===== config.mk =====
export PLATFORM = asap7
export DESIGN_NAME = image_stream_reader
export DESIGN_NICKNAME = d
export VERILOG_FILES = /design/src/rtl/skel_pkg.sv /design/src/rtl/stream_skid_fifo.sv /design/src/rtl/image_stream_reader.sv
export SDC_FILE = /design/constraint.sdc
export NUM_CORES = 1
export LEC_CHECK = 0
export BUFFER_PORTS_ARGS = -buffer_cell BUFx3_ASAP7_75t_R
export CELL_PAD_IN_SITES_DETAIL_PLACEMENT = 1
export CELL_PAD_IN_SITES_GLOBAL_PLACEMENT = 1
export CORE_MARGIN = 0.5
export CORE_UTILIZATION = 45
export CORNER = TC
export CTS_BUF_LIST = BUFx8_ASAP7_75t_R
export DETAILED_ROUTE_END_ITERATION = 16
export PLACE_DENSITY = 0.9
export SETUP_SLACK_MARGIN = 30.0
export SKIP_LAST_GASP = 1
export SLEW_MARGIN = 40
export SYNTH_ARGS = -nofsm -noshare
export SYNTH_HDL_FRONTEND = slang
export SYNTH_SLANG_ARGS = --single-unit
export TNS_END_PERCENT = 1

===== constraint.sdc =====
# times in ps, capacitances in fF
create_clock -name clk -period 240 [get_ports clk]
set_input_delay 24 -clock clk [delete_from_list [all_inputs] [get_ports clk]]
set_output_delay 24 -clock clk [all_outputs]
set_load 2 [all_outputs]

===== src/rtl/skel_pkg.sv =====
// Shared types for the skeleton image path: frame geometry, pixel and
// address types, the streamed beat record and the readout FSM states.
package skel_pkg;

  localparam int SKEL_N        = 8;
  localparam int SKEL_BIT_SIZE = 6;
  localparam int SKEL_PIX_W    = 8;

  localparam int FRAME_PIXELS = SKEL_N * SKEL_N;
  localparam int ADDR_W       = SKEL_BIT_SIZE + 1;

  typedef logic [SKEL_PIX_W-1:0] pix_t;
  typedef logic [ADDR_W-1:0]     addr_t;

  typedef struct packed {
    pix_t data;
    logic sof;
    logic eol;
    logic eof;
  } pix_beat_t;

  typedef enum logic [1:0] {
    IDLE  = 2'd0,
    READ  = 2'd1,
    DRAIN = 2'd2
  } rd_state_t;

endpackage


===== src/rtl/stream_skid_fifo.sv =====
// Two-entry FIFO of tagged pixel beats. The head is held steady until it
// is popped, and a push into a full FIFO is accepted when a pop happens on
// the same edge.
module stream_skid_fifo
  import skel_pkg::*;
(
  input  logic      clk,
  input  logic      rst_n,
  input  logic      push,
  input  pix_beat_t push_beat,
  input  logic      pop,
  output pix_beat_t head,
  output logic      valid,
  output logic [1:0] count
);

  pix_beat_t mem [2];
  logic      wr_ptr;
  logic      rd_ptr;
  logic      do_push;
  logic      do_pop;

  assign do_pop  = pop && (count != 2'd0);
  assign do_push = push && ((count != 2'd2) || do_pop);

  // Storage, pointers and occupancy update
  always_ff @(posedge clk or negedge rst_n) begin
    if (!rst_n) begin
      mem[0] <= '0;
      mem[1] <= '0;
      wr_ptr <= 1'b0;
      rd_ptr <= 1'b0;
      count  <= 2'd0;
    end else begin
      if (do_push) begin
        mem[wr_ptr] <= push_beat;
        wr_ptr      <= ~wr_ptr;
      end
      if (do_pop) begin
        rd_ptr <= ~rd_ptr;
      end
      case ({do_push, do_pop})
        2'b10:   count <= count + 2'd1;
        2'b01:   count <= count - 2'd1;
        default: count <= count;
      endcase
    end
  end

  assign head  = mem[rd_ptr];
  assign valid = (count != 2'd0);

endmodule


===== src/rtl/image_stream_reader.sv =====
// image_stream_reader: walks the image RAM in raster order through the
// dual read port after skeletonization and streams each pixel out on a
// valid/ready interface with sof/eol/eof markers.
// Build option: define STREAM_BINARIZE_EN to force every nonzero pixel to
// all-ones on the stream; otherwise raw RAM values are passed through.
module image_stream_reader
  import skel_pkg::*;
#(
  parameter int N          = SKEL_N,
  parameter int bitSize    = SKEL_BIT_SIZE,
  parameter int pixelWidth = SKEL_PIX_W
) (
  input  logic                  clk,
  input  logic                  rst_n,
  input  logic                  start,
  input  logic                  mem_hold,
  output logic                  rd_en,
  output logic [bitSize:0]      rd_address,
  input  logic [pixelWidth-1:0] rd_data,
  output logic [pixelWidth-1:0] pix_data,
  output logic                  pix_valid,
  input  logic                  pix_ready,
  output logic                  pix_sof,
  output logic                  pix_eol,
  output logic                  pix_eof,
  output logic                  busy,
  output logic                  done
);

  localparam int AW = bitSize + 1;
  localparam logic [bitSize:0] LAST_ADDR = AW'(N * N - 1);
  localparam logic [bitSize:0] LAST_COL  = AW'(N - 1);

`ifdef STREAM_BINARIZE_EN
  function automatic pix_t shape_pixel(input logic [pixelWidth-1:0] raw);
    return (raw != '0) ? '1 : '0;
  endfunction
`else
  function automatic pix_t shape_pixel(input logic [pixelWidth-1:0] raw);
    return pix_t'(raw);
  endfunction
`endif

  rd_state_t        state;
  rd_state_t        state_nxt;
  logic [bitSize:0] x_cnt;
  logic [bitSize:0] y_cnt;
  logic             issue;
  logic             last_issue;
  logic             hs;
  logic [2:0]       occ;
  logic [1:0]       fifo_count;
  logic             fifo_valid;
  pix_beat_t        head;
  logic             vld_p1;
  logic             sof_p1;
  logic             eol_p1;
  logic             eof_p1;
  pix_beat_t        cap_beat_p1;

  // A read is only issued if its beat is guaranteed a FIFO slot: entries
  // held after this edge's pop plus the read already in flight must leave
  // room. Counting the pop keeps full rate with pix_ready held high.
  assign hs         = fifo_valid && pix_ready;
  assign occ        = {1'b0, fifo_count} + {2'b0, vld_p1} - {2'b0, hs};
  assign issue      = (state == READ) && !mem_hold && (occ < 3'd2);
  assign last_issue = issue && (x_cnt == LAST_COL) && (y_cnt == LAST_COL);
  assign rd_en      = issue;

  // FSM state register
  always_ff @(posedge clk or negedge rst_n) begin
    if (!rst_n) begin
      state <= IDLE;
    end else begin
      state <= state_nxt;
    end
  end

  // FSM next state; done fires on the eof handshake itself
  always_comb begin
    state_nxt = state;
    done      = 1'b0;
    case (state)
      IDLE: begin
        if (start) state_nxt = READ;
      end
      READ: begin
        if (last_issue) state_nxt = DRAIN;
      end
      DRAIN: begin
        if (hs && head.eof) begin
          state_nxt = IDLE;
          done      = 1'b1;
        end
      end
      default: state_nxt = IDLE;
    endcase
  end

  assign busy = (state != IDLE);

  // p0: read address and raster position advance on every issued read
  always_ff @(posedge clk or negedge rst_n) begin
    if (!rst_n) begin
      rd_address <= '0;
      x_cnt      <= '0;
      y_cnt      <= '0;
    end else if (issue) begin
      rd_address <= (rd_address == LAST_ADDR) ? '0 : rd_address + 1'b1;
      if (x_cnt == LAST_COL) begin
        x_cnt <= '0;
        y_cnt <= (y_cnt == LAST_COL) ? '0 : y_cnt + 1'b1;
      end else begin
        x_cnt <= x_cnt + 1'b1;
      end
    end
  end

  // p1: tags of the issued address wait one cycle to meet the RAM data
  always_ff @(posedge clk or negedge rst_n) begin
    if (!rst_n) begin
      vld_p1 <= 1'b0;
      sof_p1 <= 1'b0;
      eol_p1 <= 1'b0;
      eof_p1 <= 1'b0;
    end else begin
      vld_p1 <= issue;
      if (issue) begin
        sof_p1 <= (rd_address == '0);
        eol_p1 <= (x_cnt == LAST_COL);
        eof_p1 <= (rd_address == LAST_ADDR);
      end
    end
  end

  assign cap_beat_p1 = '{data: shape_pixel(rd_data), sof: sof_p1, eol: eol_p1, eof: eof_p1};

  stream_skid_fifo u_fifo (
    .clk       (clk),
    .rst_n     (rst_n),
    .push      (vld_p1),
    .push_beat (cap_beat_p1),
    .pop       (pix_ready),
    .head      (head),
    .valid     (fifo_valid),
    .count     (fifo_count)
  );

  assign pix_valid = fifo_valid;
  assign pix_data  = head.data;
  assign pix_sof   = fifo_valid && head.sof;
  assign pix_eol   = fifo_valid && head.eol;
  assign pix_eof   = fifo_valid && head.eof;

endmodule


==> results.md, run 1 <==
- The critical-path cell with the highest stage delay is DFFASRHQNx1.
- The max-slew violation total from the final report is 0.
- Sequential elements use between 50% and 60% of the synthesized area.
- The delay of the slowest cell on the worst path is 68 ps.
- The number of vias per cell is just over 6.
- The clock insertion delay at the later pin of the skew report is 49 ps.
- The worst-case vdd ir drop is 0.00754 V.
- The most used flip-flop cell after synthesis is DFFASRHQNx1.
- By area the synthesized netlist is led by DFFASRHQNx1 51%, NAND2x1 4.7%, OA21x2 4.4%.
- The depth of the worst register-to-register path is 5.
- Buffers inserted during clock tree synthesis total 5.
- Across the run, the number of max-cap violations was 0.
- Routability-driven placement finished with a final weighted congestion of around 0.54.
- The area used by multi-input combinational logic is ~17 um2.
- The remaining antenna violation count after routing is 0.
- After synthesis, the netlist uses 33 different library cells.
- The final reports fail on negative setup slack.
- The most critical setup path has its startpoint at u_fifo.rd_ptr.
- After synthesis, the share of flip-flops with an asynchronous set or reset is 100%.
- Port buffering added 34 buffers.
- The layout has approximately 610 filler cells.
- A synthesized cell averages approximately 0.16 um2.
- The first global-routing pass estimated roughly 1300 um of wire.
- The H-tree level count is 2.
- The register area is 20.1 um2.
- The signed area change from the synthesized netlist to the final layout is 28.3%.
- The cell area that synthesis handed to floorplanning was between 30 and 40 um2.
- For this run, the number of Yosys warnings is 1.
- The total global-route track usage is between 9 and 10%.
- The length of the first detailed-routing pass in iterations is 2.
- The number of buffers on the longest clock path is 2.
- The die covers around 110 um2.
- The clock period minus final worst setup slack is around 270 ps.
- The number of rows in the core area is 34.
- The hold violation count in the final report is 0.
- At the worst endpoint, the required time is between 200 and 250 ps.
- After legalization and detailed placement, the total HPWL measured around 540 um.
- For this design the static power due to leakage is 35.8 nW.
- CTS placed an instance of BUFx8 at the clock tree root.
- Dividing the detail-routed wire length by the instance count gives around 1.7 um.
- Summed over all layers, the routed wires come to between 700 and 800 um.
- For the final routed database, the setup TNS stands at -179 ps.
- The worst setup path is captured at an output pin.
- The clock sink total is 53.
- The cell area reported after detailed placement is approximately 48 um2.
- The total via count in the routed design is 2,689.
- The critical path is of the reg -> out type.
- The flow ran to the end, but the final reports show violations.
- Derived from the worst setup path, the maximum achievable clock frequency is 3770 MHz.
- The largest fanout of any net on the critical path is 3.
- The worst slew margin relative to its limit is about 44%.
- Counting instances, the worst hold path has a depth of 2.
- The finished cells cover 50.2 um2.
- Counting every instance in the synthesized netlist gives 246.
- The aggregate global routing overflow is 0.
- The worst hold path begins at start.
- TritonCTS built the clock tree.
- At the worst endpoint, the arrival time is 241 ps.
- The most frequent standard cell in the layout excluding fill and tap cells is BUFx3.
- Traced cell by cell, the critical path runs through AND2x2, AO21x1, INVx1, AND5x1, BUFx3.
- For this block, the initial DRC count from the detailed router was 34.
- The worst path uses 110% of the clock period.
- The DRC violations left is 0.
- The path type of the worst min-delay path is in -> reg.
- The via count of the first global-routing pass is 2,639.
- The clock transition time at the flip-flop clock pins of the worst setup and hold paths is around 19 ps.
- The final layout contains between 300 and 400 nets.
- The number of setup violations in the final report is 21.
- The top-area cell type share of the netlist area is 51.4%.
- The top layer used by detailed routing is M5.
- The worst hold slack after final layout is 4.27 ps.
- The total M3 wirelength after detailed routing is roughly 400 um.
- Setup repair after global routing could not meet its margin everywhere.
- The top cell types in the final layout, fill and taps aside, are 62 x BUFx3, 53 x DFFASRHQNx1, 53 x TIEHIx1, 25 x INVx1, 20 x NAND2x1.
- For this design the ratio of total power to cell area is between 20,000 and 30,000 nW/um2.
- The initial utilization of the core area, before any placement, comes to 46.1%.
- The core area is 84.8 um2.
- The maximum number of pins on one net before global-route repair is 54.
- The kind of launch point of the worst setup path is a flip-flop.
- The smallest setup slack after layout is -25.2 ps.
- The setup clock skew after layout is 2.72 ps.
- The wire length on M2 is approximately 260 um.
- The die height is just over 10 um.
- Pin placement for this block handled 35 I/O pins.
- In the detailed route, the total length drawn on M4 is around 62 um.
- After synthesis the netlist holds a flip-flop and latch count of 53.
- The startpoint identified for the worst register-to-register timing path is vld_p1.
- For the pin with the worst max-slew slack, the measured transition is 178 ps.
- The width of the die is ~10 um.
- The largest total area in the synthesized netlist belongs to DFFASRHQNx1.
- Prior to clock tree synthesis, the placed netlist has a worst setup slack of -1.31 ps.
- The post-route netlist has a little under two fifths of its cells at a drive strength greater than 1.
- The number of antenna repair diodes is 0.
[report_power, final]
part | total, W | switching (W) | internal (W)
Clock | 0.000169 | 0.0000818 | 0.0000873
Combinational | 0.000711 | 0.000325 | 0.000387
Sequential | 0.000484 | 0.0000810 | 0.000403
[layout make-up]
| cell class | count | share of cell area [%] |
|---|---|---|
| clock buffers | 6 | 2.09 |
| tie cells | 53 | 4.62 |
| inverters | 26 | 2.30 |
| multi-input cells | 153 | 33.3 |
| well taps | 68 | 3.95 |
| flip-flops and latches | 53 | 40.0 |
| clock inverters | 1 | 0.174 |
| repair buffers | 76 | 13.6 |
[worst paths after layout]
path	slack (ps)	to
worst max-delay path	-25	done
worst min-delay path	4	state[0]
worst max register to register	-12	x_cnt[6]
worst min register to register	64	eof_p1
max in group asynchronous	185	u_fifo.wr_ptr
min in group asynchronous	9	x_cnt[0]
[layer usage]
layer / vias up / track usage, %
M1: 1014 / -
M2: 1495 / 20.0
M3: 157 / 19.7
M4: 23 / 2.06
M5: 0 / 2.30
M6: 0 / 0
M7: - / 0
[worst max-delay path: cells and delay by family (launching register included)]
| family | cells | cell delay (ps) |
|---|---|---|
| AND/OR/NAND/NOR | 2 | 64 |
| flip-flops | 1 | 68 |
| buffers and inverters | 2 | 34 |
| AO/OA/AOI/OAI | 1 | 26 |
[through the flow]
stage / power (W) / std cells / utilization (%)
6_report: 0.00136 / 436 / 59.2
2_1_floorplan: 0.000975 / 298 / -
5_1_grt: 0.00141 / 436 / 59.2
3_3_place_gp: 0.00117 / 417 / 56.6
3_5_place_dp: 0.00118 / 417 / 56.6
4_1_cts: 0.00137 / 435 / 59.1
[registers in the layout, summed over array words and instances, names as in the netlist, 2 cells and up]
name and count:
rd_address 7, state 2, u_fifo.count 2, u_fifo.mem 22, x_cnt 7, y_cnt 7
[repair_timing]
action | CTS | global route
gates resized for setup | 2 | 0
hold endpoints to repair | 16 | 1
hold buffers | 8 | 1
endpoints found under the setup margin | 62 | 62
setup buffers | 3 | 0
pin swaps | 3 | 1
[cell usage after synthesis, types with 2 or more instances]
cell	n
AND2x2	11
AND3x1	2
AND4x1	3
AO21x1	15
AOI21x1	8
BUFx2	6
BUFx3	3
BUFx6f	3
DFFASRHQNx1	53
INVx1	25
NAND2x1	21
NOR2x1	13
NOR3x1	2
OA211x2	5
OA21x2	17
OR3x1	8
OR4x1	12
OR5x1	7
XNOR2x1	2
XNOR2x2	9
XOR2x2	9
[cells by family after synthesis]
| kind of cell | share of synthesized area (%) |
|---|---|
| DFF | 51.4 |
| other | 0.112 |
| buffers and inverters | 6.15 |
| xor gates and xnor gates | 8.27 |
| and+or+nand+nor | 19.6 |
| AOI/OAI and AO/OA | 14.5 |
Note: power is estimated with default switching activity, not from simulation.
==> run 2: changes to the inputs <==
- CORE_UTILIZATION: 45 -> 53
- PLACE_DENSITY: 0.9 -> 0.95
- SYNTH_HIERARCHICAL: default -> 1
- SYNTH_MINIMUM_KEEP_SIZE: default -> 0
- clock period: 240 -> 305 ps (I/O delays scaled with it)
==> results.md, run 2 <==
- The number of antenna repair diodes is 0 (unchanged).
- The smallest setup slack after layout is -9.85 ps (+15.3 ps).
- DFFASRHQNx1 is the most common cell in the netlist.
- The dominant cell type by area after synthesis is DFFASRHQNx1.
- The number of clock buffers inserted by TritonCTS is 5 (unchanged).
- The die height is 9.63 um (-6.7%).
- The routed design could run at a clock period as short as about 310 ps.
- The transition at the pin with the smallest max-transition slack is 164 ps (-13.2 ps).
- The clock insertion delay at the later pin of the skew report came to 49 ps (about the same).
- The required time reported for the critical path endpoint is 336 ps (+120 ps).
- The synthesized area divided by synthesized cell count came to 0.152 um2 (-4.6%).
- The flow ran to the end, but the final reports show violations.
- The worst slew margin relative to its limit was 48.6% (+4.1 points).
- The sequential fraction of the synthesis area is 50.9% (-0.44 points).
- For this run, the leading register cell type out of synthesis is DFFASRHQNx1.
- The I/O pin total is 35 (unchanged).
- The wire length on M4 is 54 um (-13%).
- The number of flip-flops under the largest register name came to 22 (unchanged).
- The proportion of total power due to net switching was 25.8% (-9.9 points).
- The endpoint type of the worst setup path is a flip-flop.
- The tree is rooted in a BUFx8.
- The minimum setup slack after placement is -11.4 ps (-10.1 ps).
- The detailed placement HPWL is 527 um (-3.0%).
- The internal cell power was 0.000224 W (-74%).
- The arrival time at the worst endpoint is 346 ps (+105 ps).
- The final-layout fill cell count was 554 (-9.6%).
- The wire length on M2 was 273 um (+5.0%).
- The final net count is 376 (-1.3%).
- The DRC violations left is 0 (unchanged).
- The checks that failed: negative setup slack.
- The width of the die is 9.63 um (-6.7%).
- The count of state elements after synthesis is 53 (unchanged).
- In the layout the commonest cells are 53 x DFFASRHQNx1, 53 x TIEHIx1, 52 x BUFx3, 35 x INVx1, 24 x NAND2x1.
- The count of mapped cells out of synthesis was 260 (+5.7%).
- The signed area change from the synthesized netlist to the final layout is 23.5%.
- The tightest min-delay check is of the in -> async type.
- The CTS tree is done.
- The final non-filler cell total is 426 (-2.3%).
- The top-area cell type share of the netlist area is 50.9% (-0.44 points).
- The power consumption came to 0.000302 W (-78%).
- The clock share of power was 47.7% (+35 points).
- The initial core utilization is 54.9% (+8.8 points).
- The cell area reported after detailed placement is 46.9 um2 (-2.4%).
- The number of rows in the core area was 31 (-8.8%).
- The class of the most critical setup path is reg -> reg.
- The hold violation count in the final report is 0 (unchanged).
- Sorting the synthesized cells by how often they occur yields 53 x DFFASRHQNx1, 36 x INVx1, 25 x NAND2x1.
- The worst setup path is launched from a flip-flop.
- The worst-case vdd ir drop is 0.00303 V (-60%).
- The share of layout cells above drive strength 1 is 36.8% (-0.96 points).
- The number of warning messages in the yosys log is 33 (+32).
- The die footprint is 92.7 um2 (-13%).
- The total of max-cap violations is 0 (unchanged).
- The count of distinct cell types in the synthesized netlist is 33 (unchanged).
- The H-tree level count is 2 (unchanged).
- The net switching component of the power is 0.0000781 W (-84%).
- The post-synthesis async set-or-reset flop share is 100% (unchanged).
- The max-slew violation total from the final report is 0 (unchanged).
- The number of DRC markers after the initial detailed-route iteration is 51 (+50%).
- The mapped cell area is 39.5 um2 (+0.86%).
- The total M3 wirelength after detailed routing is 412 um (unchanged).
- The static power due to leakage is 44.1 nW (+23%).
- The first-pass GRT wire length was 1230 um (-2.8%).
- The number of setup violations in the final report is 15 (-29%).
- Setup repair after global routing could not meet its margin everywhere.
- The maximum number of pins on one net before global-route repair is 54 (unchanged).
- The total power divided by cell area is 6200 nW/um2 (-77%).
- The routability-driven placement congestion ratio is 0.527 (-2.6%).
- The final wirelength is 751 um (-0.27%).
- The remaining antenna violation count after routing was 0 (unchanged).
- The maximum clock frequency is around 3200 MHz.
- The aggregate global routing overflow was 0 (unchanged).
- The total via count in the routed design was 2,693 (+0.15%).
- The largest fanout of any net on the critical path is 8 (+5).
- The clock sink total is 53 (unchanged).
- The final instance area came to 48.7 um2 (-2.9%).
- The final critical path takes up 103% of the cycle.
- The number of buffers on the longest clock path is 2 (unchanged).
- The total global-route track usage is 10.7% (+1.7 points).
- The register bank with the most flops is u_fifo/mem.
- The core area came to 71.9 um2 (-15%).
- The setup clock skew after layout is 2.99 ps (+0.268 ps).
- The length of the first detailed-routing pass in iterations is 3 (+1).
- The part of the total power dissipated in combinational logic is 5.5% (-47 points).
- Sorting the synthesized cells by area gives the leading types as DFFASRHQNx1 51%, NAND2x1 5.5%, OA21x2 4.9%.
- The clock transition time at the flip-flop clock pins of the worst setup and hold paths is 19 ps (about the same).
- The sequential share of power is 46.8% (+11 points).
- The post-cts hold buffer count was 0 (-8).
- The via count of the first global-routing pass was 2,619 (-0.76%).
- The quantity of I/O buffers inserted on ports is 34 (unchanged).
- The final routed wire length divided by cell count was 1.76 um (+2.1%).
- The number of vias per cell is 6.32 (+2.5%).
- The total placed cells including tap cells is 412 (-1.2%).
run 2: layer usage:
layer | global-route usage (%) | part of all wire [%] | vias up
M6 | 0 | 0 | 0
M2 | 24.5 | 36 | 1526
M4 | 2.45 | 7.2 | 16
M3 | 23.6 | 55 | 134
M1 | - | - | 1017
M5 | 1.70 | 1.3 | 0
M7 | 0 | 0 | -
run 2: final timing paths:
check / from / endpoint / slack, ps / cells past startpoint
max in group asynchronous: rst_n / x_cnt[4] / 263 / 1
worst min register to register: eof_p1 / eof_p1 / 56 / 1
worst min-delay path: rst_n / rd_address[3] / 0.5 / 1
worst max-delay path: u_fifo/count[1] / x_cnt[6] / -10 / 8
worst max register to register: u_fifo/count[1] / x_cnt[6] / -10 / 8
min in group clk: rd_data[0] / u_fifo/mem[14] / 3 / 2
run 2: worst max-delay path, cell delays in order, from the launching register on:
cell	delay, ps
DFFASRHQNx1	71
NAND2x2	21
AND2x2	23
OR3x1	16
AND4x2	40
NAND2x2	15
BUFx2	33
OR4x1	42
XOR2x2	35
run 2: kinds of logic (layout without fill, tap and decap cells):
kind of cell,Yosys count,count (layout),synth area share [%]
other cells,2,53,0.222
flops,53,53,50.9
compound gates,48,48,12.6
simple gates,90,90,21.7
xor+xnor,19,19,7.72
buf+inv,48,101,6.76
run 2: repair_timing:
item,in CTS,in global routing
setup endpoints to repair,42,46
gates cloned,1,0
setup buffers,5,0
pin swaps,5,2
gates resized for setup,4,0
run 2: power groups by stage:
stage	logic [W]	clock network (W)	registers [W]
2_1_floorplan	0.00000775	0	0.000145
3_3_place_gp	0.0000162	0	0.000145
3_5_place_dp	0.0000164	0	0.000146
4_1_cts	0.0000165	0.000145	0.000142
5_1_grt	0.0000180	0.000150	0.000142
6_report	0.0000167	0.000144	0.000142
run 2: cell type report:
class | instances | area, um2 | area share, %
Sequential cell | 53 | 20.1 | 41.2
Tie cell | 53 | 2.32 | 4.76
Multi-Input combinational cell | 157 | 16.7 | 34.2
Inverter | 39 | 1.81 | 3.71
Tap cell | 62 | 1.81 | 3.71
Clock buffer | 7 | 1.22 | 2.51
Clock inverter | 1 | 0.0583 | 0.120
Timing Repair Buffer | 54 | 4.77 | 9.78
run 2: per-stage QoR:
| step | hold slack [ps] | TNS (ps) | util, % |
|---|---|---|---|
| after floorplan | 9.34 | -331 | - |
| after global placement | 56.8 | -14.5 | 65.2 |
| after detailed placement | 57.5 | -57.7 | 65.2 |
| after CTS | 2.79 | -79.7 | 67.8 |
| after global routing | 1.97 | -206 | 67.8 |
| final | 0.462 | -79.6 | 67.8 |
==> run 3: changes to the inputs <==
- CORE_UTILIZATION: 53 -> 25
- PLACE_DENSITY: 0.95 -> 0.59
==> results.md, run 3 (synthesis gave the netlist of run 2 again) <==
- The flow ran to the end, but the final reports show violations.
- The checks that failed: negative setup slack.
- The total via count in the routed design is 2,697 (+0.15%).
- The quantity of I/O buffers inserted on ports is 34 (unchanged).
- The worst-case vdd ir drop is 0.00199 V (-34%).
- The maximum clock frequency is 3140 MHz (-1.3%).
- The max-slew violation total from the final report is 0 (unchanged).
- The clock sink total is 53 (unchanged).
- The number of clock buffers inserted by TritonCTS is 5 (unchanged).
- The smallest setup slack after layout is -14.0 ps (-4.12 ps).
- The power consumption came to 0.000297 W (-1.9%).
- The detailed placement HPWL is 525 um (-0.44%).
- The number of vias per cell came to 5.80 (-8.3%).
- The number of rows in the core area was 46 (+48%).
- The worst slew margin relative to its limit is 46.6% (-2.0 points).
- The cell area reported after detailed placement is 48.1 um2 (+2.6%).
- The register area came to 20.1 um2 (unchanged).
- The routability-driven placement congestion ratio is 0.519 (-1.5%).
- The final non-filler cell total is 465 (+9.2%).
- The number of DRC markers after the initial detailed-route iteration was 48 (-5.9%).
- The number of setup violations in the final report is 17 (+2).
- The number of antenna repair diodes was 0 (unchanged).
- The final instance area was 50.3 um2 (+3.2%).
- The static power due to leakage came to 45.3 nW (+2.7%).
- The endpoint type of the worst setup path is a flip-flop.
- The I/O pin total is 35 (unchanged).
- The initial core utilization is 25.5% (-29 points).
- The final wirelength is 769 um (+2.4%).
- The part of the total power dissipated in combinational logic is 6.1% (+0.6 points).
- The net switching component of the power is 0.0000810 W (+3.8%).
- The final sum of negative setup slack came to -128 ps (-48.4 ps).
- Setup repair after global routing could not meet its margin everywhere.
- The clock transition time at the flip-flop clock pins of the worst setup and hold paths is 19 ps (about the same).
- TritonCTS built the clock tree.
- In the layout the commonest cells are 53 x DFFASRHQNx1, 53 x TIEHIx1, 52 x BUFx3, 36 x INVx1, 24 x NAND2x1.
- The number of buffers on the longest clock path is 2 (unchanged).
- The required time reported for the critical path endpoint is 338 ps (+2 ps).
- Compared with the post-synthesis result, the final layout area differs by 27.5%.
- The length of the first detailed-routing pass in iterations was 2 (-1).
- More flip-flops sit in one register than any other, and that register is u_fifo/mem.
- The final net count is 385 (+2.4%).
- The width of the die is 13.6 um (+41%).
- The wire length on M4 came to 40 um (-26%).
- The via count of the first global-routing pass is 2,636 (+0.65%).
- The H-tree level count came to 2 (unchanged).
- The transition at the pin with the smallest max-transition slack is 171 ps (+6.39 ps).
- The final routed wire length divided by cell count is 1.65 um (-6.2%).
- The core area is 155 um2 (+120%).
- The tree is rooted in a BUFx8.
- The total of max-cap violations was 0 (unchanged).
- The class of the most critical setup path is reg -> reg.
- The largest fanout of any net on the critical path came to 6 (-2).
- The sequential share of power is 47.7% (+0.9 points).
- The clock insertion delay at the later pin of the skew report is 50 ps (about the same).
- The total power divided by cell area is 5900 nW/um2 (-4.9%).
- The DRC violations left was 0 (unchanged).
- The setup clock skew after layout came to 2.85 ps (-0.131 ps).
- The total placed cells including tap cells is 445 (+8.0%).
- In this run the worst hold path is classified as in -> async.
- The proportion of total power due to net switching came to 27.3% (+1.5 points).
- The maximum number of pins on one net before global-route repair is 54 (unchanged).
- The hold violation count in the final report is 0 (unchanged).
- The worst hold slack after final layout was 2.70 ps (+2.24 ps).
- The clock period minus final worst setup slack is 319 ps (+4.12 ps).
- The kind of launch point of the worst setup path is a flip-flop.
- The remaining antenna violation count after routing came to 0 (unchanged).
- The aggregate global routing overflow is 0 (unchanged).
- The arrival time at the worst endpoint is 352 ps (+6 ps).
- The total M3 wirelength after detailed routing is 383 um (-7.0%).
- The clock share of power came to 46.2% (-1.5 points).
- The wire length on M2 came to 324 um (+19%).
- The share of the clock period used by the worst path is 105% (+1.3 points).
- The final-layout fill cell count was 862 (+56%).
- The internal cell power is 0.000216 W (-3.8%).
- The die footprint came to 184 um2 (+98%).
- The total global-route track usage was 5.46% (-5.3 points).
- The first-pass GRT wire length came to 1260 um (+2.2%).
- The die height was 13.6 um (+41%).
- The share of layout cells above drive strength 1 is 38.1% (+1.3 points).
- The area used by multi-input combinational logic is 16.7 um2 (unchanged).
- The number of flip-flops under the largest register name is 22 (unchanged).
==> run 3: cell type report <==
| class | count | area share, % |
|---|---|---|
| Tap cell | 92 | 5.33 |
| Clock inverter | 2 | 0.232 |
| Sequential cell | 53 | 39.9 |
| Timing Repair Buffer | 63 | 11.1 |
| Tie cell | 53 | 4.61 |
| Multi-Input combinational cell | 157 | 33.1 |
| Clock buffer | 6 | 2.09 |
| Inverter | 39 | 3.62 |
==> run 3: what timing repair did <==
item                                    in CTS  in global routing
setup buffers                                3                  1
pin swaps                                    6                  6
endpoints found under the setup margin      33                 37
resized for setup                            3                  2
hold buffers                                 0                  7
hold endpoints to repair                     0                  7
gates cloned                                 1                  0
==> run 3: metal layers <==
metal | part of all wire, % | track usage, %
M2 | 42 | 12.2
M3 | 50 | 11.0
M4 | 5.2 | 1.63
M5 | 2.7 | 1.79
M6 | 0 | 0
M7 | 0 | 0
==> run 3: critical path, stage by stage (launching register included) <==
cell         delay [ps]
DFFASRHQNx1          71
NAND2x2              20
AND2x2               23
OR3x1                16
AND4x2               40
NAND2x2              16
BUFx6f               24
BUFx6f               18
OR5x1                42
XNOR2x2              30
==> run 3: power groups by stage <==
stage / Sequential [W] / Combinational, W / Clock (W)
2_1_floorplan: 0.000145 / 0.00000775 / 0
3_3_place_gp: 0.000145 / 0.0000165 / 0
3_5_place_dp: 0.000145 / 0.0000166 / 0
4_1_cts: 0.000141 / 0.0000166 / 0.000141
5_1_grt: 0.000141 / 0.0000196 / 0.000147
6_report: 0.000142 / 0.0000181 / 0.000137
==> run 3: worst paths after layout <==
check                                 from        endpoint  slack (ps)  depth (start not counted)
setup / recovery           u_fifo/count[1]   rd_address[4]         -14                          9
hold / removal                       rst_n  u_fifo/mem[18]           3                          1
setup reg to reg           u_fifo/count[1]   rd_address[4]         -14                          9
hold reg to reg                     eol_p1          eol_p1          57                          1
max in group asynchronous            rst_n        x_cnt[3]         258                          1
min in group clk                     start        state[0]          10                          2
==> run 3: metrics by stage <==
| stage | utilization, % | setup slack, ps |
|---|---|---|
| after floorplan | - | -27.6 |
| after global placement | 31.0 | -7.48 |
| after detailed placement | 31.0 | -10.3 |
| after CTS | 32.1 | -16.1 |
| after global routing | 32.5 | -21.7 |
| final | 32.5 | -14.0 |
